Note: the PDK is modified. The flow below ran on ASAP7 with modified .lib files, in which the cells' delays, pin capacitances and power were randomly rescaled. The results are therefore not those of the original ASAP7. The other PDK files (.lef, .gds, wire RC) are unchanged.

[src/rtl/risc_ctrl_pkg.sv]
// Shared definitions for the 16-bit RISC multi-cycle controller.
// Holds the opcode/op field codes, the register-select and writeback-source
// codes, and the controller state enumeration.
package risc_ctrl_pkg;

  // opcode field
  localparam logic [2:0] OPC_MOV  = 3'b110;
  localparam logic [2:0] OPC_ALU  = 3'b101;
  localparam logic [2:0] OPC_STR  = 3'b100;
  localparam logic [2:0] OPC_LDR  = 3'b011;
  localparam logic [2:0] OPC_HALT = 3'b111;

  // op field for ALU instructions
  localparam logic [1:0] OP_ADD = 2'b00;
  localparam logic [1:0] OP_CMP = 2'b01;
  localparam logic [1:0] OP_AND = 2'b10;
  localparam logic [1:0] OP_MVN = 2'b11;

  // op field for MOV instructions
  localparam logic [1:0] OP_MOV_IMM = 2'b10;
  localparam logic [1:0] OP_MOV_REG = 2'b00;

  // register select (nsel)
  localparam logic [1:0] RN = 2'b00;
  localparam logic [1:0] RD = 2'b01;
  localparam logic [1:0] RM = 2'b10;

  // writeback source (vsel)
  localparam logic [1:0] VS_C     = 2'b00;
  localparam logic [1:0] VS_IMM8  = 2'b01;
  localparam logic [1:0] VS_MDATA = 2'b10;
  localparam logic [1:0] VS_PC    = 2'b11;

  typedef enum logic [4:0] {
    RST,
    IF1,
    UPDPC,
    DECODE,
    WR_IMM,
    GET_A,
    GET_B,
    GET_BD,
    EXEC,
    PASS_B,
    ADDR,
    MRD,
    MWR,
    WR_RD,
    WR_MEM,
    HALT,
    FAULT
  } state_t;

endpackage

[src/rtl/risc_wait_timer.sv]
// Wait-state timer for memory accesses.
// Counts cycles spent waiting for memory and flags when the wait budget is
// exhausted. The count saturates at WAIT_MAX and never wraps.
// Ports:
//   clk     in  rising-edge clock
//   reset   in  asynchronous active-high reset (count -> 0)
//   clear   in  restart the count at 0 (has priority over inc)
//   inc     in  one more cycle spent waiting
//   expired out count has reached WAIT_MAX
module risc_wait_timer #(
  parameter int WAIT_MAX = 15,
  parameter int WAIT_W   = 4
) (
  input  logic clk,
  input  logic reset,
  input  logic clear,
  input  logic inc,
  output logic expired
);

  localparam logic [WAIT_W-1:0] CNT_MAX = WAIT_W'(WAIT_MAX);

  logic [WAIT_W-1:0] cnt;

  always_ff @(posedge clk or posedge reset) begin
    if (reset) begin
      cnt <= '0;
    end else if (clear) begin
      cnt <= '0;
    end else if (inc && (cnt != CNT_MAX)) begin
      cnt <= cnt + 1'b1;
    end
  end

  assign expired = (cnt == CNT_MAX);

endmodule

[src/rtl/risc_ctrl_fsm.sv]
// Multi-cycle control FSM for the 16-bit RISC core.
// Sequences fetch / PC update / decode / execute for MOV, ALU, LDR and STR,
// with a memory ready handshake and a bounded wait timer. A memory access
// that waits too long lands in a sticky FAULT state left only by reset.
//
// Build option: define RISC_CTRL_HALT_EN to make opcode 111 enter a sticky
// HALT state; otherwise 111 behaves like any undefined opcode (no-op).
//
// Ports:
//   clk, reset              clock, asynchronous active-high reset
//   opcode, op              decoded instruction fields from the IR
//   mem_ready               memory finishes the current mread/mwrite
//   nsel, vsel              register select, writeback source
//   loada..write            datapath load/select/write controls
//   loadir, loadpc,
//   reset_pc, msel          IR load, PC load, PC clear, address select
//   mread, mwrite           memory strobes, held until mem_ready
//   halted, mem_err         halted (HALT or FAULT), sticky memory fault
module risc_ctrl_fsm
  import risc_ctrl_pkg::*;
#(
  parameter int OPC_W    = 3,
  parameter int OP_W     = 2,
  parameter int WAIT_MAX = 15,
  parameter int WAIT_W   = 4
) (
  input  logic             clk,
  input  logic             reset,
  input  logic [OPC_W-1:0] opcode,
  input  logic [OP_W-1:0]  op,
  input  logic             mem_ready,
  output logic [1:0]       nsel,
  output logic [1:0]       vsel,
  output logic             loada,
  output logic             loadb,
  output logic             asel,
  output logic             bsel,
  output logic             loadc,
  output logic             loads,
  output logic             write,
  output logic             loadir,
  output logic             loadpc,
  output logic             reset_pc,
  output logic             msel,
  output logic             mread,
  output logic             mwrite,
  output logic             halted,
  output logic             mem_err
);

  state_t state, state_nx;
  logic   wait_st;
  logic   expired;
  logic   is_mem_op;
  logic   is_cmp;

  assign is_mem_op = (opcode == OPC_W'(OPC_LDR)) || (opcode == OPC_W'(OPC_STR));
  assign is_cmp    = (opcode == OPC_W'(OPC_ALU)) && (op == OP_W'(OP_CMP));

  // The timer runs only in the three states that wait on memory. Leaving a
  // wait state always goes through a ready cycle or a non-wait state, so
  // clearing on either restarts the count for the next access.
  assign wait_st = (state == IF1) || (state == MRD) || (state == MWR);

  risc_wait_timer #(
    .WAIT_MAX (WAIT_MAX),
    .WAIT_W   (WAIT_W)
  ) u_wait_timer (
    .clk     (clk),
    .reset   (reset),
    .clear   (!wait_st || mem_ready),
    .inc     (wait_st && !mem_ready),
    .expired (expired)
  );

  always_ff @(posedge clk or posedge reset) begin
    if (reset) begin
      state <= RST;
    end else begin
      state <= state_nx;
    end
  end

  always_comb begin
    state_nx = state;
    case (state)
      RST:    state_nx = IF1;
      // ready wins over an expiring timer in the same cycle
      IF1: begin
        if (mem_ready)    state_nx = UPDPC;
        else if (expired) state_nx = FAULT;
      end
      UPDPC:  state_nx = DECODE;
      DECODE: begin
        case (opcode)
          OPC_W'(OPC_MOV): state_nx = (op == OP_W'(OP_MOV_IMM)) ? WR_IMM : GET_B;
          OPC_W'(OPC_ALU): state_nx = (op == OP_W'(OP_MVN)) ? GET_B : GET_A;
          OPC_W'(OPC_LDR): state_nx = GET_A;
          OPC_W'(OPC_STR): state_nx = GET_A;
`ifdef RISC_CTRL_HALT_EN
          OPC_W'(OPC_HALT): state_nx = HALT;
`endif
          default:         state_nx = IF1;
        endcase
      end
      WR_IMM: state_nx = IF1;
      GET_A:  state_nx = is_mem_op ? ADDR : GET_B;
      GET_B:  state_nx = EXEC;
      EXEC:   state_nx = is_cmp ? IF1 : WR_RD;
      WR_RD:  state_nx = IF1;
      ADDR:   state_nx = (opcode == OPC_W'(OPC_LDR)) ? MRD : GET_BD;
      MRD: begin
        if (mem_ready)    state_nx = WR_MEM;
        else if (expired) state_nx = FAULT;
      end
      WR_MEM: state_nx = IF1;
      GET_BD: state_nx = PASS_B;
      PASS_B: state_nx = MWR;
      MWR: begin
        if (mem_ready)    state_nx = IF1;
        else if (expired) state_nx = FAULT;
      end
      HALT:   state_nx = HALT;
      FAULT:  state_nx = FAULT;
      default: state_nx = RST;
    endcase
  end

  // Output decode. EXEC also looks at the instruction fields, which the IR
  // holds stable for the whole instruction.
  always_comb begin
    nsel     = RN;
    vsel     = VS_C;
    loada    = 1'b0;
    loadb    = 1'b0;
    asel     = 1'b0;
    bsel     = 1'b0;
    loadc    = 1'b0;
    loads    = 1'b0;
    write    = 1'b0;
    loadir   = 1'b0;
    loadpc   = 1'b0;
    reset_pc = 1'b0;
    msel     = 1'b0;
    mread    = 1'b0;
    mwrite   = 1'b0;
    halted   = 1'b0;
    mem_err  = 1'b0;
    case (state)
      RST: reset_pc = 1'b1;
      // IR reloads on every waiting cycle; the load made when memory is
      // ready is the one that sticks.
      IF1: begin
        loadir = 1'b1;
        mread  = 1'b1;
      end
      UPDPC: loadpc = 1'b1;
      WR_IMM: begin
        nsel  = RN;
        vsel  = VS_IMM8;
        write = 1'b1;
      end
      GET_A: begin
        nsel  = RN;
        loada = 1'b1;
      end
      GET_B: begin
        nsel  = RM;
        loadb = 1'b1;
      end
      EXEC: begin
        asel  = (opcode == OPC_W'(OPC_MOV));
        loadc = 1'b1;
        loads = is_cmp;
      end
      WR_RD: begin
        nsel  = RD;
        vsel  = VS_C;
        write = 1'b1;
      end
      ADDR: begin
        bsel  = 1'b1;
        loadc = 1'b1;
      end
      MRD: begin
        msel  = 1'b1;
        mread = 1'b1;
      end
      WR_MEM: begin
        nsel  = RD;
        vsel  = VS_MDATA;
        write = 1'b1;
      end
      GET_BD: begin
        nsel  = RD;
        loadb = 1'b1;
      end
      // address comes from an external latch, so msel is already 1 here
      PASS_B: begin
        asel  = 1'b1;
        loadc = 1'b1;
        msel  = 1'b1;
      end
      MWR: begin
        msel   = 1'b1;
        mwrite = 1'b1;
      end
      HALT: halted = 1'b1;
      FAULT: begin
        halted  = 1'b1;
        mem_err = 1'b1;
      end
      default: ;
    endcase
  end

endmodule

[config.mk]
export PLATFORM = asap7
export DESIGN_NAME = risc_ctrl_fsm
export DESIGN_NICKNAME = d
export VERILOG_FILES = /design/src/rtl/risc_ctrl_pkg.sv /design/src/rtl/risc_wait_timer.sv /design/src/rtl/risc_ctrl_fsm.sv
export SDC_FILE = /design/constraint.sdc
export NUM_CORES = 1
export LEC_CHECK = 0
export BUFFER_PORTS_ARGS = -buffer_cell BUFx2_ASAP7_75t_R
export CAP_MARGIN = 10
export CORE_AREA = 1 1 6.9 7.1
export CORNER = WC
export CTS_BUF_LIST = BUFx2_ASAP7_75t_R BUFx4_ASAP7_75t_R BUFx8_ASAP7_75t_R
export DETAILED_ROUTE_END_ITERATION = 8
export DIE_AREA = 0 0 7.9 8.1
export GPL_ROUTABILITY_DRIVEN = 0
export GPL_TIMING_DRIVEN = 0
export PLACE_DENSITY = 0.62
export SYNTH_ARGS = -nofsm -noshare
export SYNTH_HDL_FRONTEND = slang
export SYNTH_SLANG_ARGS = --single-unit
export WC_NLDM_LIB_FILES = /design/modified/asap7sc7p5t_AO_RVT_SS_nldm_211120.lib /design/modified/asap7sc7p5t_INVBUF_RVT_SS_nldm_220122.lib /design/modified/asap7sc7p5t_OA_RVT_SS_nldm_211120.lib /design/modified/asap7sc7p5t_SIMPLE_RVT_SS_nldm_211120.lib /design/modified/asap7sc7p5t_SEQ_RVT_SS_nldm_220123.lib
[constraint.sdc]
# times in ps, capacitances in fF
create_clock -name clk -period 630 [get_ports clk]
set_clock_uncertainty 10 [all_clocks]
set_input_delay 63 -clock clk [delete_from_list [all_inputs] [get_ports clk]]
set_output_delay 63 -clock clk [all_outputs]
set_load 2 [all_outputs]
[asap7_excerpts/config.mk]
# Some lines of asap7/config.mk
# The design's config.mk overrides what is set with ?=.
export DONT_USE_CELLS          = *x1p*_ASAP7* *xp*_ASAP7*
export DONT_USE_CELLS          += SDF* ICG*
export IO_PLACER_H             ?= M4
export IO_PLACER_V             ?= M5
export MIN_ROUTING_LAYER       ?= M2
export MIN_CLK_ROUTING_LAYER   ?= M4
export MAX_ROUTING_LAYER       ?= M7
[asap7_excerpts/tech.lef]
# Some lines of asap7/lef/asap7_tech_1x_201209.lef
LAYER M2
  TYPE ROUTING ;
  DIRECTION HORIZONTAL ;
  WIDTH 0.018 ;
  PITCH 0.045 0.036 ;
END M2
LAYER M3
  TYPE ROUTING ;
  DIRECTION VERTICAL ;
  PITCH 0.036 ;
  WIDTH 0.018 ;
END M3
LAYER M4
  TYPE ROUTING ;
  DIRECTION HORIZONTAL ;
  PITCH 0.048 ;
  WIDTH 0.024 ;
END M4
LAYER M5
  TYPE ROUTING ;
  DIRECTION VERTICAL ;
  PITCH 0.048 ;
  WIDTH 0.024 ;
END M5
LAYER M6
  TYPE ROUTING ;
  DIRECTION HORIZONTAL ;
  PITCH 0.064 ;
  WIDTH 0.032 ;
END M6
LAYER M7
  TYPE ROUTING ;
  DIRECTION VERTICAL ;
  PITCH 0.064 ;
  WIDTH 0.032 ;
  TYPE ROUTING ;
  DIRECTION VERTICAL ;
END M7
# Some lines of asap7/lef/asap7sc7p5t_28_R_1x_220121a.lef
SITE asap7sc7p5t
  CLASS CORE ;
  SIZE 0.054 BY 0.270 ;
END asap7sc7p5t
[asap7_excerpts/setRC.tcl]
# Some lines of asap7/setRC.tcl
# kohm/um and fF/um, for estimates until the routed wires are extracted.
set_layer_rc -layer M2 -resistance 4.62311E-02 -capacitance 1.84542E-01
set_layer_rc -layer M3 -resistance 3.63251E-02 -capacitance 1.53955E-01
set_layer_rc -layer M4 -resistance 2.03083E-02 -capacitance 1.89434E-01
set_layer_rc -layer M5 -resistance 1.93005E-02 -capacitance 1.71593E-01
set_layer_rc -layer M6 -resistance 1.18619E-02 -capacitance 1.76146E-01
set_layer_rc -layer M7 -resistance 1.25311E-02 -capacitance 1.47030E-01
set_wire_rc -signal -resistance 3.23151E-02 -capacitance 1.73323E-01
set_wire_rc -clock -resistance 5.13971E-02 -capacitance 1.44549E-01
[asap7_excerpts/modified/cells.lib]
/* modified .lib: these are not the original PDK's values */
/* An excerpt, not the whole library; the values are the modified ones that the flow read. It holds,
   for a selection of cell families, the type with the most total area after synthesis of run 1. It
   also covers part of the worst setup path after synthesis of run 1. Some of that path's arcs have
   their delay table, with only the index points near the path's slews and loads. Further tables are
   examples, with their first few index points only. All files have the units and conditions of the
   first. Other cells, attributes and tables are omitted. */
/* /design/modified/asap7sc7p5t_AO_RVT_SS_nldm_211120.lib (modified) */
library (asap7sc7p5t_AO_RVT_SS_nldm_211120) {
  delay_model : table_lookup;
  capacitive_load_unit (1,ff);
  leakage_power_unit : "1pW";
  time_unit : "1ps";
  voltage_unit : "1V";
  input_threshold_pct_fall : 50;
  input_threshold_pct_rise : 50;
  nom_voltage : 0.63;
  output_threshold_pct_fall : 50;
  output_threshold_pct_rise : 50;
  slew_lower_threshold_pct_fall : 10;
  slew_lower_threshold_pct_rise : 10;
  slew_upper_threshold_pct_fall : 90;
  slew_upper_threshold_pct_rise : 90;
  lu_table_template (delay_template_7x7_x1) {
    variable_1 : input_net_transition;
    variable_2 : total_output_net_capacitance;
  }
  power_lut_template (power_template_7x7_x1) {
    variable_1 : input_transition_time;
    variable_2 : total_output_net_capacitance;
  }
  cell (AO21x1_ASAP7_75t_R) {
    area : 0.08748;
    leakage_power () {
      value : 1595.57;
    }
    pin (Y) {
      direction : output;
      function : "(A1 * A2) + (B)";
      timing () {
        related_pin : "A1";
        timing_sense : positive_unate;
        timing_type : combinational;
        cell_rise (delay_template_7x7_x1) {
          index_1 ("5, 10, 20");
          index_2 ("0.72, 1.44, 2.88");
          values ( \
            "13.0011, 15.7677, 20.8647", \
            "13.6664, 16.4346, 21.5309", \
            "14.9532, 17.7033, 22.8013" \
          );
        }
      }
      internal_power () {
        related_pin : "B";
        when : "(!A1 * !A2)";
        rise_power (power_template_7x7_x1) {
          index_1 ("5, 10");
          index_2 ("0.72, 1.44, 2.88");
          values ( \
            "0.0957782, 0.0989202, 0.101321", \
            "0.0930038, 0.0962674, 0.0988955" \
          );
        }
      }
    }
    pin (A1) {
      direction : input;
      capacitance : 0.473346;
      rise_capacitance : 0.473346;
      fall_capacitance : 0.466495;
    }
    pin (A2) {
      direction : input;
      capacitance : 0.485992;
      rise_capacitance : 0.485773;
      fall_capacitance : 0.485992;
    }
    pin (B) {
      direction : input;
      capacitance : 0.48681;
      rise_capacitance : 0.483314;
      fall_capacitance : 0.48681;
    }
  }
}
/* /design/modified/asap7sc7p5t_INVBUF_RVT_SS_nldm_220122.lib (modified) */
library (asap7sc7p5t_INVBUF_RVT_SS_nldm_211120) {
  lu_table_template (delay_template_7x7_x1) {
    variable_1 : input_net_transition;
    variable_2 : total_output_net_capacitance;
  }
  cell (BUFx2_ASAP7_75t_R) {
    area : 0.0729;
    leakage_power () {
      value : 2866.57;
    }
    pin (Y) {
      direction : output;
      function : "A";
    }
    pin (A) {
      direction : input;
      capacitance : 0.663515;
      rise_capacitance : 0.663515;
      fall_capacitance : 0.663351;
    }
  }
  cell (BUFx3_ASAP7_75t_R) {
    area : 0.08748;
    pin (Y) {
      direction : output;
      function : "A";
      timing () {
        related_pin : "A";
        timing_sense : positive_unate;
        timing_type : combinational;
        cell_fall (delay_template_7x7_x1) {
          index_1 ("5, 10, 20");
          index_2 ("1.44, 2.88, 5.76, 11.52");
          values ( \
            "15.388, 17.4766, 20.988, 27.1693", \
            "16.3878, 18.4875, 21.9845, 28.1797", \
            "18.6536, 20.7553, 24.2608, 30.4613" \
          );
        }
      }
    }
    pin (A) {
      direction : input;
      capacitance : 0.769896;
      rise_capacitance : 0.769829;
      fall_capacitance : 0.769896;
    }
  }
  cell (INVx1_ASAP7_75t_R) {
    area : 0.04374;
    leakage_power () {
      value : 756.659;
    }
    pin (Y) {
      direction : output;
      function : "!A";
    }
    pin (A) {
      direction : input;
      capacitance : 0.590341;
      rise_capacitance : 0.590341;
      fall_capacitance : 0.589674;
    }
  }
  cell (INVx2_ASAP7_75t_R) {
    area : 0.05832;
    pin (Y) {
      direction : output;
      function : "!A";
      timing () {
        related_pin : "A";
        timing_sense : negative_unate;
        timing_type : combinational;
        cell_fall (delay_template_7x7_x1) {
          index_1 ("80, 160, 320");
          index_2 ("2.88, 5.76");
          values ( \
            "21.8616, 30.3145", \
            "29.6016, 41.4856", \
            "40.2559, 56.8625" \
          );
        }
      }
    }
    pin (A) {
      direction : input;
      capacitance : 1.13155;
      rise_capacitance : 1.13155;
      fall_capacitance : 1.1298;
    }
  }
}
/* /design/modified/asap7sc7p5t_OA_RVT_SS_nldm_211120.lib (modified) */
library (asap7sc7p5t_OA_RVT_SS_nldm_211120) {
  lu_table_template (delay_template_7x7_x1) {
    variable_1 : input_net_transition;
    variable_2 : total_output_net_capacitance;
  }
  cell (OA211x2_ASAP7_75t_R) {
    area : 0.11664;
    leakage_power () {
      value : 4085.39;
    }
    pin (Y) {
      direction : output;
      function : "(A1 * B * C) + (A2 * B * C)";
      timing () {
        related_pin : "A1";
        timing_sense : positive_unate;
        timing_type : combinational;
        cell_fall (delay_template_7x7_x1) {
          index_1 ("10, 20");
          index_2 ("1.44, 2.88");
          values ( \
            "39.4723, 44.2947", \
            "41.2586, 46.0757" \
          );
        }
      }
    }
    pin (A1) {
      direction : input;
      capacitance : 0.583748;
      rise_capacitance : 0.58057;
      fall_capacitance : 0.583748;
    }
    pin (A2) {
      direction : input;
      capacitance : 0.62101;
      rise_capacitance : 0.62101;
      fall_capacitance : 0.620429;
    }
    pin (B) {
      direction : input;
      capacitance : 0.470775;
      rise_capacitance : 0.470775;
      fall_capacitance : 0.464316;
    }
    pin (C) {
      direction : input;
      capacitance : 0.483951;
      rise_capacitance : 0.483951;
      fall_capacitance : 0.475067;
    }
  }
}
/* /design/modified/asap7sc7p5t_SIMPLE_RVT_SS_nldm_211120.lib (modified) */
library (asap7sc7p5t_SIMPLE_RVT_SS_nldm_211120) {
  lu_table_template (delay_template_7x7_x1) {
    variable_1 : input_net_transition;
    variable_2 : total_output_net_capacitance;
  }
  power_lut_template (power_template_7x7_x1) {
    variable_1 : input_transition_time;
    variable_2 : total_output_net_capacitance;
  }
  cell (AND3x1_ASAP7_75t_R) {
    area : 0.08748;
    leakage_power () {
      value : 2774.35;
    }
    pin (Y) {
      direction : output;
      function : "(A * B * C)";
      timing () {
        related_pin : "C";
        timing_sense : positive_unate;
        timing_type : combinational;
        cell_fall (delay_template_7x7_x1) {
          index_1 ("5, 10, 20, 40");
          index_2 ("0.72, 1.44");
          values ( \
            "12.4602, 14.7351", \
            "13.3927, 15.6716", \
            "15.4324, 17.7079", \
            "19.0884, 21.3812" \
          );
        }
      }
      internal_power () {
        related_pin : "C";
        rise_power (power_template_7x7_x1) {
          index_1 ("5, 10, 20");
          index_2 ("0.72, 1.44, 2.88");
          values ( \
            "0.0936944, 0.0971761, 0.100756", \
            "0.0914583, 0.0948627, 0.0984391", \
            "0.0883436, 0.0915325, 0.0950321" \
          );
        }
      }
    }
    pin (A) {
      direction : input;
      capacitance : 0.576101;
      rise_capacitance : 0.574398;
      fall_capacitance : 0.576101;
    }
    pin (B) {
      direction : input;
      capacitance : 0.53669;
      rise_capacitance : 0.53669;
      fall_capacitance : 0.527083;
    }
    pin (C) {
      direction : input;
      capacitance : 0.53586;
      rise_capacitance : 0.53586;
      fall_capacitance : 0.524397;
    }
  }
  cell (NAND2x2_ASAP7_75t_R) {
    area : 0.1458;
    leakage_power () {
      value : 2325.36;
    }
    pin (Y) {
      direction : output;
      function : "(!A) + (!B)";
      timing () {
        related_pin : "A";
        timing_sense : negative_unate;
        timing_type : combinational;
        cell_rise (delay_template_7x7_x1) {
          index_1 ("5, 10, 20");
          index_2 ("1.44, 2.88, 5.76");
          values ( \
            "12.732, 16.7797, 24.7585", \
            "14.089, 18.1991, 26.2088", \
            "17.1336, 21.2019, 29.1866" \
          );
        }
      }
    }
    pin (A) {
      direction : input;
      capacitance : 2.29276;
      rise_capacitance : 2.29276;
      fall_capacitance : 2.21482;
    }
    pin (B) {
      direction : input;
      capacitance : 2.44602;
      rise_capacitance : 2.44602;
      fall_capacitance : 2.44306;
    }
  }
  cell (NOR2x1_ASAP7_75t_R) {
    area : 0.08748;
    leakage_power () {
      value : 1663.61;
    }
    pin (Y) {
      direction : output;
      function : "(!A * !B)";
      timing () {
        related_pin : "A";
        timing_sense : negative_unate;
        timing_type : combinational;
        cell_rise (delay_template_7x7_x1) {
          index_1 ("5, 10, 20");
          index_2 ("0.72, 1.44, 2.88");
          values ( \
            "7.66959, 10.2271, 15.2864", \
            "8.56724, 11.1438, 16.2238", \
            "10.1212, 12.717, 17.828" \
          );
        }
      }
    }
    pin (A) {
      direction : input;
      capacitance : 0.921401;
      rise_capacitance : 0.89483;
      fall_capacitance : 0.921401;
    }
    pin (B) {
      direction : input;
      capacitance : 0.936541;
      rise_capacitance : 0.936541;
      fall_capacitance : 0.934852;
    }
  }
  cell (OR3x1_ASAP7_75t_R) {
    area : 0.08748;
    leakage_power () {
      value : 2066.99;
    }
    pin (Y) {
      direction : output;
      function : "(A) + (B) + (C)";
    }
    pin (A) {
      direction : input;
      capacitance : 0.510736;
      rise_capacitance : 0.510736;
      fall_capacitance : 0.510048;
    }
    pin (B) {
      direction : input;
      capacitance : 0.47514;
      rise_capacitance : 0.469007;
      fall_capacitance : 0.47514;
    }
    pin (C) {
      direction : input;
      capacitance : 0.475624;
      rise_capacitance : 0.467316;
      fall_capacitance : 0.475624;
    }
  }
  cell (OR5x1_ASAP7_75t_R) {
    area : 0.11664;
    pin (Y) {
      direction : output;
      function : "(A) + (B) + (C) + (D) + (E)";
      timing () {
        related_pin : "E";
        timing_sense : positive_unate;
        timing_type : combinational;
        cell_fall (delay_template_7x7_x1) {
          index_1 ("5, 10, 20, 40");
          index_2 ("0.72, 1.44");
          values ( \
            "43.0899, 47.4154", \
            "43.7992, 48.1265", \
            "44.9652, 49.2848", \
            "46.846, 51.1633" \
          );
        }
      }
    }
    pin (A) {
      direction : input;
      capacitance : 0.449244;
      rise_capacitance : 0.449244;
      fall_capacitance : 0.447308;
    }
    pin (B) {
      direction : input;
      capacitance : 0.404307;
      rise_capacitance : 0.398508;
      fall_capacitance : 0.404307;
    }
    pin (C) {
      direction : input;
      capacitance : 0.40287;
      rise_capacitance : 0.395321;
      fall_capacitance : 0.40287;
    }
    pin (D) {
      direction : input;
      capacitance : 0.404061;
      rise_capacitance : 0.395168;
      fall_capacitance : 0.404061;
    }
    pin (E) {
      direction : input;
      capacitance : 0.438653;
      rise_capacitance : 0.428841;
      fall_capacitance : 0.438653;
    }
  }
  cell (TIEHIx1_ASAP7_75t_R) {
    area : 0.04374;
    leakage_power () {
      value : 1.97491;
    }
    pin (H) {
      direction : output;
      function : "1";
    }
  }
  cell (XNOR2x1_ASAP7_75t_R) {
    area : 0.17496;
    leakage_power () {
      value : 5118.39;
    }
    pin (Y) {
      direction : output;
      function : "(A * B) + (!A * !B)";
      timing () {
        related_pin : "A";
        timing_sense : positive_unate;
        timing_type : combinational;
        when : "B";
        cell_rise (delay_template_7x7_x1) {
          index_1 ("5, 10");
          index_2 ("0.72, 1.44");
          values ( \
            "15.629, 17.5122", \
            "16.4235, 18.2629" \
          );
        }
      }
    }
    pin (A) {
      direction : input;
      capacitance : 1.56027;
      rise_capacitance : 1.54689;
      fall_capacitance : 1.56027;
    }
    pin (B) {
      direction : input;
      capacitance : 1.57015;
      rise_capacitance : 1.5637;
      fall_capacitance : 1.57015;
    }
  }
}
/* /design/modified/asap7sc7p5t_SEQ_RVT_SS_nldm_220123.lib (modified) */
library (asap7sc7p5t_SEQ_RVT_SS_nldm_220123) {
  lu_table_template (delay_template_7x7) {
    variable_1 : input_net_transition;
    variable_2 : total_output_net_capacitance;
  }
  power_lut_template (passive_power_template_7x1) {
    variable_1 : input_transition_time;
  }
  cell (DFFASRHQNx1_ASAP7_75t_R) {
    area : 0.37908;
    leakage_power () {
      value : 7808.56;
    }
    pin (QN) {
      direction : output;
      function : "IQN";
      timing () {
        related_pin : "CLK";
        timing_sense : non_unate;
        timing_type : rising_edge;
        cell_rise (delay_template_7x7) {
          index_1 ("5, 10");
          index_2 ("5.76, 11.52");
          values ( \
            "91.891, 121.762", \
            "93.3171, 123.19" \
          );
        }
      }
    }
    pin (CLK) {
      direction : input;
      capacitance : 0.542477;
      rise_capacitance : 0.542477;
      fall_capacitance : 0.541745;
      internal_power () {
        when : "(!D * !RESETN * !SETN * !QN)";
        rise_power (passive_power_template_7x1) {
          index_1 ("5, 10");
          values ( \
            "0.222881, 0.221231" \
          );
        }
      }
    }
    pin (D) {
      direction : input;
      capacitance : 0.659764;
      rise_capacitance : 0.659764;
      fall_capacitance : 0.652116;
    }
    pin (RESETN) {
      direction : input;
      capacitance : 0.880031;
      rise_capacitance : 0.880031;
      fall_capacitance : 0.876332;
    }
    pin (SETN) {
      direction : input;
      capacitance : 1.28301;
      rise_capacitance : 1.28301;
      fall_capacitance : 1.28238;
    }
    ff (IQN,IQNN) {
      clear : "!SETN";
      clocked_on : "CLK";
      next_state : "!D";
      preset : "!RESETN";
    }
  }
}
(results with the modified .lib)
## Use of the excerpt's cells after synthesis of run 1

Cells by type:

| cell | count | area of all instances (sq um) |
|---|---|---|
| DFFASRHQNx1 | 9 | 3.412 |
| AND3x1 | 10 | 0.875 |
| AO21x1 | 9 | 0.787 |
| OA211x2 | 5 | 0.583 |
| NOR2x1 | 6 | 0.525 |
| INVx1 | 11 | 0.481 |
| BUFx2 | 6 | 0.437 |
| OR3x1 | 4 | 0.350 |
| NAND2x2 | 2 | 0.292 |
| BUFx3 | 2 | 0.175 |
| INVx2 | 3 | 0.175 |
| XNOR2x1 | 1 | 0.175 |
| OR5x1 | 1 | 0.117 |
| TIEHIx1 | 1 | 0.044 |
| types not in the excerpt (17) | 43 | 4.943 |
| total | 113 | 13.370 |

## Cell delays on the worst setup path before layout of run 1

OpenSTA, ideal clock, no wires.

- Kind: flip-flop to flip-flop
- Clock arrival at the launching flip-flop: 0.0 ps

Arc by arc:

| cell | arc | edge in and out | slew at the input (ps) | load (fF) | cell delay (ps) |
|---|---|---|---|---|---|
| DFFASRHQNx1 | CLK to QN | rise to rise | 0.0 | 6.62 | 94.9 |
| INVx2 | A to Y | rise to fall | 86.6 | 3.14 | 23.3 |
| AND3x2 | C to Y | fall to fall | 24.9 | 2.31 | 20.2 |
| AND3x1 | C to Y | fall to fall | 10.5 | 0.77 | 13.7 |
| BUFx3 | A to Y | fall to fall | 7.9 | 3.47 | 18.8 |
| OA211x2 | A1 to Y | fall to fall | 11.9 | 0.44 | 36.5 |
| OR5x1 | E to Y | fall to fall | 15.3 | 0.77 | 44.7 |
| BUFx3 | A to Y | fall to fall | 16.3 | 0.65 | 16.7 |

- Data arrival time: 268.7 ps
- Required time: 612.3 ps
- Setup slack: 343.6 ps

(results with the modified .lib)
==> results_dict.tcl, run 1 <==
set metrics [dict create \
    status "completed" \
    cpPeakStageDelay_ps 108 \
    numCtsBuffers 3 \
    max_freq_mhz 2830 \
    grt_max_degree 11 \
    cts_resized 0 \
    rsz0062_at_grt "false" \
    finalSetupTns_ps 0 \
    syn_area_um2 13.4 \
    hold_ws_ps 32.9 \
    cap_violations 0 \
    drc 0 \
    cts-root-buf "BUFx2" \
    ant_nets 0 \
    place_area_um2 16.9 \
    holdCritPathClass "primary input to flip-flop" \
    cts_tree "built" \
    fin_nets 160 \
    avgSynthCellArea_um2 0.118 \
    grt_pass1_vias 1114 \
    ys_ff_latch 9 \
    reg2reg_depth 7 \
    synth.distinct_cells 31 \
    post-cts-setup-buffers 0 \
    dr_total_vias 1224 \
    fp-row-count 22 \
    holdCritStartpoint "mem_ready" \
    port_buffers 26 \
    whs_endpoint "u_wait_timer.cnt[3]" \
    syn_to_final_growth_pct 28.4 \
    p_leak_nw 315 \
    end_kind "primary output" \
    holdPathStages 2 \
    clk_latency_ps 36 \
    yosysWarnings 1 \
    p_per_area_nw_per_um2 7600 \
    crit_path_start_kind "flip-flop" \
    firstDrtPassIters 2 \
    cpMaxStageDelayCell "DFFASRHQNx1" \
    drt-initial-drc-count 28 \
    drt_wl_total_um 306 \
    avgRoutedWirePerCell_um 1.57 \
    fp.dieW_um 7.90 \
    setup-violations-final 0 \
    path_max_fanout 9 \
    cts.reportedPaths.clkPinSlew_ps 18 \
    irDropWorstVdd_uv 3980 \
    core_um2 34.6 \
    htreeDepth 1 \
    crit_required_ps 557 \
    die_area_um2 64.0 \
    die_h_um 8.10 \
    worst_slew_pin_slew_ps 107 \
    io_pins 27 \
    synthCells 113 \
    period_minus_slack_ps 353 \
    start_util_pct 38.6 \
    viasPerCell 6.28 \
    cts_sinks 9 \
    final_area_um2 17.2 \
    min_period_over_period_pct 56.0 \
    grtUsageTotal_pct 6.06 \
    r2r_slack_ps 321 \
    grt_overflow 0 \
    cts_hold_buf 0 \
    grt_pass1_wl_um 499 \
    maxSlewViolCount 0 \
    drive_gt1_share_pct 45.0 \
    r2r-start "state[3]" \
    arrival_ps 280 \
    crit_chain "INVx2 -> AND3x2 -> AND3x1 -> BUFx3 -> AO21x1 -> BUFx2" \
    crit_type "flip-flop to primary output" \
    timing.rr.end "state[3]" \
    clockBufferDepth 2 \
    antennaDiodeCount 0 \
    dpl.hpwl_um 249 \
    max_slew_margin_pct 66.6 \
    synth_seq_area_share_pct 25.5 \
    hold_viol 0 \
]
logic make-up (layout without fill, tap and decap cells):
family          Yosys count  after routing  share of synthesized area [%]
compound gates           32             32                           27.2
simple gates             45             45                           32.8
buf+inv                  24             54                           11.7
other cells               1              9                          0.327
xor+xnor                  2              2                           2.51
flops                     9              9                           25.5
synthesized netlist by cell type:
master       number  area share [%]
NOR2x1            6             3.9
AO221x1           3             3.3
AND3x1           10             6.5
AO21x1            9             5.9
OA21x2            5             3.8
OR5x1             1            0.87
NAND2x1           1            0.65
NOR2x2            1             1.1
AOI211x1          1             1.3
XOR2x2            1             1.2
OA33x2            1             1.1
AND5x1            1            0.87
OAI21x1           5             4.4
BUFx2             6             3.3
NAND2x2           2             2.2
AND3x2            1            0.76
BUFx6f            2             2.2
AO32x1            1            0.87
INVx1            11             3.6
OA211x2           5             4.4
DFFASRHQNx1       9              26
OA22x2            2             2.2
BUFx3             2             1.3
OR4x1             2             1.5
INVx2             3             1.3
OR3x1             4             2.6
AND2x4            1             1.1
AND2x2            7             4.6
AND4x1            8             6.1
XNOR2x1           1             1.3
TIEHIx1           1            0.33
metal layers:
layer  share of wire [%]  vias up  wire length (µm)  GRT usage (%)
M4                   9.5       17                29           2.22
M6                     0        0                 0              0
M5                   4.2        0                13           1.85
M1                     -      470                 -              -
M7                     0        -                 0              0
M2                    37      657               112           13.6
M3                    49       80               150           12.0
state kept, by name, indices dropped and copies added, names as in the netlist:
signal / count
u_wait_timer.cnt: 4
state: 5
worst max-delay path by stage:
stage                  start       end  slack [ps]  depth (start not counted)
finish              state[3]      msel         277                          6
global route        state[3]      msel         267                          6
CTS                 state[3]      msel         277                          6
detailed placement  state[3]      msel         319                          6
global placement    state[3]      msel         319                          6
floorplan           state[3]  state[3]         344                          7
area by class of cell:
class / count / area, µm²
Timing Repair Buffer: 26 / 1.90
Fill cell: 201 / 17.5
Tap cell: 44 / 1.28
Clock inverter: 1 / 0.0437
Multi-Input combinational cell: 79 / 8.35
Clock buffer: 3 / 0.219
Tie cell: 9 / 0.394
Buffer: 10 / 0.904
Sequential cell: 9 / 3.41
Inverter: 14 / 0.656
cells in the final DEF (no fill, tap or decap), drive strengths merged, types with 2 or more instances in the layout:
cell,netlist,final
DFFASRHQN,9,9
AND4,8,8
BUF,10,39
AO221,3,3
TIEHI,1,9
OR3,4,4
INV,14,15
NOR2,7,7
OA22,2,2
OAI21,5,5
NAND2,3,3
AO21,9,9
OR4,2,2
OA211,5,5
OA21,5,5
AND3,11,11
AND2,8,8
power by group:
part | leakage [nW] | internal [W] | switching, W
sequential | 35.8 | 0.0000165 | 0.00000598
clock | 4.68 | 0.00000528 | 0.00000516
combinational | 274 | 0.0000505 | 0.0000467
critical path, delay by kind of cell (launching register included):
kind,cells,cell delay (ps)
AO/OA/AOI/OAI,1,12
buffers and inverters,3,66
flip-flops,1,108
AND/OR/NAND/NOR,2,55
stage by stage:
stage                     setup slack [ps]  total power (W)  instances  utilization (%)
after floorplan                        344         0.000100        121                -
after global placement                 319         0.000120        191             48.8
after detailed placement               319         0.000120        191             48.8
after CTS                              277         0.000131        195             49.5
after global routing                   267         0.000135        195             49.5
final                                  277         0.000130        195             49.5
(Power assumes the default switching activity.)
==> run 2, diff against run 1 <==
PLACE_DENSITY = 0.64   (was 0.62)
clock period = 280 ps   (was 630 ps; I/O delays follow)
(results with the modified .lib)
==> results_dict.tcl, run 2 (synthesis gave the netlist of run 1 again) <==
set metrics [dict create \
    drt_wl_total_um 310 \
    total_power_w 0.000333 \
    avgRoutedWirePerCell_um 1.45 \
    timing.rr.end "state[2]" \
    crit_top_cell "BUFx2" \
    cts-root-buf "BUFx2" \
    reg2reg_depth 7 \
    path_depth 7 \
    grt_max_degree 11 \
    postLayoutCoreUtil_pct 54.5 \
    status "completed" \
    hold_viol 0 \
    min_period_over_period_pct 99.1 \
    io_pins 27 \
    ant_nets 0 \
    firstDrtPassIters 4 \
    port_buffers 26 \
    clk_latency_ps 36 \
    dr_total_vias 1268 \
    crit_path_start_kind "flip-flop" \
    seqCellArea_um2 3.41 \
    path_max_fanout 5 \
    holdCritPathClass "primary input to async pin" \
    crit_chain "BUFx6f -> BUFx2 -> AND4x2 -> OA21x2 -> OA33x2 -> AO221x1 -> BUFx2" \
    dr_wl_m3_um 153 \
    largest_reg_flops 5 \
    cpPeakStageDelay_ps 79 \
    max_slew_margin_pct 69.3 \
    p_per_area_nw_per_um2 17600 \
    die_area_um2 64.0 \
    fin_nets 179 \
    drc 0 \
    antennaDiodeCount 0 \
    drive_gt1_share_pct 52.9 \
    r2r-start "state[2]" \
    viasPerCell 5.93 \
    grt_overflow 0 \
    end_kind "flip-flop" \
    start_util_pct 38.6 \
    core_um2 34.6 \
    worst_slew_pin_slew_ps 98.2 \
    crit_family "flip-flops" \
    crit_required_ps 285 \
    cts.reportedPaths.clkPinSlew_ps 19 \
    regMostFlops "state" \
    numCtsBuffers 3 \
    final_cell_mix "47 x BUFx2, 11 x INVx1, 10 x AND3x1" \
    syn_to_final_growth_pct 41.3 \
    drt-initial-drc-count 25 \
    cap_violations 0 \
    dpl.hpwl_um 237 \
    cpMaxStageDelayCell "DFFASRHQNx1" \
    fp.dieW_um 7.90 \
    r2r_slack_ps 2 \
    grt_pass1_wl_um 473 \
    nFillCells 196 \
    arrival_ps 282 \
    wl_m4_um 32 \
    multi_input_area_um2 8.59 \
    irDropWorstVdd_uv 11000 \
    die_h_um 8.10 \
    m2_length_um 108 \
    setup-violations-final 0 \
    fp-row-count 22 \
    period_minus_slack_ps 278 \
    grtUsageTotal_pct 5.68 \
    p_leak_nw 362 \
    cts_sinks 9 \
    maxSlewViolCount 0 \
    cts_tree "built" \
    crit_type "flip-flop to flip-flop" \
    final_common_cell "BUFx2" \
    crit_buf_inv 3 \
    grt_pass1_vias 1110 \
    htreeDepth 1 \
    max_freq_mhz 3600 \
    rsz0062_at_grt "true" \
    biggestRegsByFlops "state x5, u_wait_timer.cnt x4" \
    clockBufferDepth 2 \
]
-- run 2: worst reg2reg max path: stages (launching register included) --
cell,delay [ps]
DFFASRHQNx1,79
BUFx6f,23
BUFx2,19
AND4x2,37
OA21x2,28
OA33x2,27
AO221x1,19
BUFx2,15
-- run 2: metal layers --
layer	part of all wire [%]	vias to the layer above	track usage, %
M3	49	78	10.9
M4	10	19	1.55
M5	5.2	0	2.70
M2	35	663	12.7
M1	-	508	-
M6	0	0	0
M7	0	-	0
-- run 2: power breakdown --
part           leakage [nW]  internal, W  switching [W]   total, W
clock                  4.68    0.0000119      0.0000117  0.0000236
combinational           322     0.000144       0.000121   0.000265
sequential             35.8    0.0000371     0.00000707  0.0000442
total                   362     0.000193       0.000140   0.000333
-- run 2: worst max path at each step --
stage | startpoint | endpoint | slack [ps]
6_report | state[2] | state[2] | 2
3_3_place_gp | state[3] | state[3] | -21
3_5_place_dp | state[3] | state[3] | -18
5_1_grt | state[4] | halted | -2
2_1_floorplan | state[3] | state[3] | -3
4_1_cts | state[2] | asel | -0.2
-- run 2: repair_timing --
action	in CTS	in global routing
resized for setup	4	2
endpoints found under the setup margin	12	7
hold endpoints to repair	1	0
setup buffers	6	13
gates cloned	0	0
pin swaps	1	6
hold buffers	1	0
-- run 2: final cells by class --
type	count	share of cell area (%)
inverters	14	3.55
tie cells	9	2.08
clock inverters	1	0.231
plain buffers	9	4.48
repair buffers	46	18.2
clock buffers	3	1.16
multi-input cells	79	45.4
well taps	44	6.79
flip-flops and latches	9	18.1
-- run 2: metrics by stage --
stage / setup TNS, ps / hold WS (ps) / cell area, µm² / worst slack [ps] / instances
3_3_place_gp: -36.2 / 35.5 / 17.0 / -21.4 / 191
5_1_grt: -5.70 / 2.97 / 18.9 / -2.34 / 214
3_5_place_dp: -29.0 / 35.5 / 17.0 / -18.0 / 191
6_report: 0 / 0.962 / 18.9 / 2.44 / 214
2_1_floorplan: -3.19 / 8.68 / 13.8 / -3.19 / 121
4_1_cts: -0.166 / 0.873 / 17.9 / -0.166 / 202
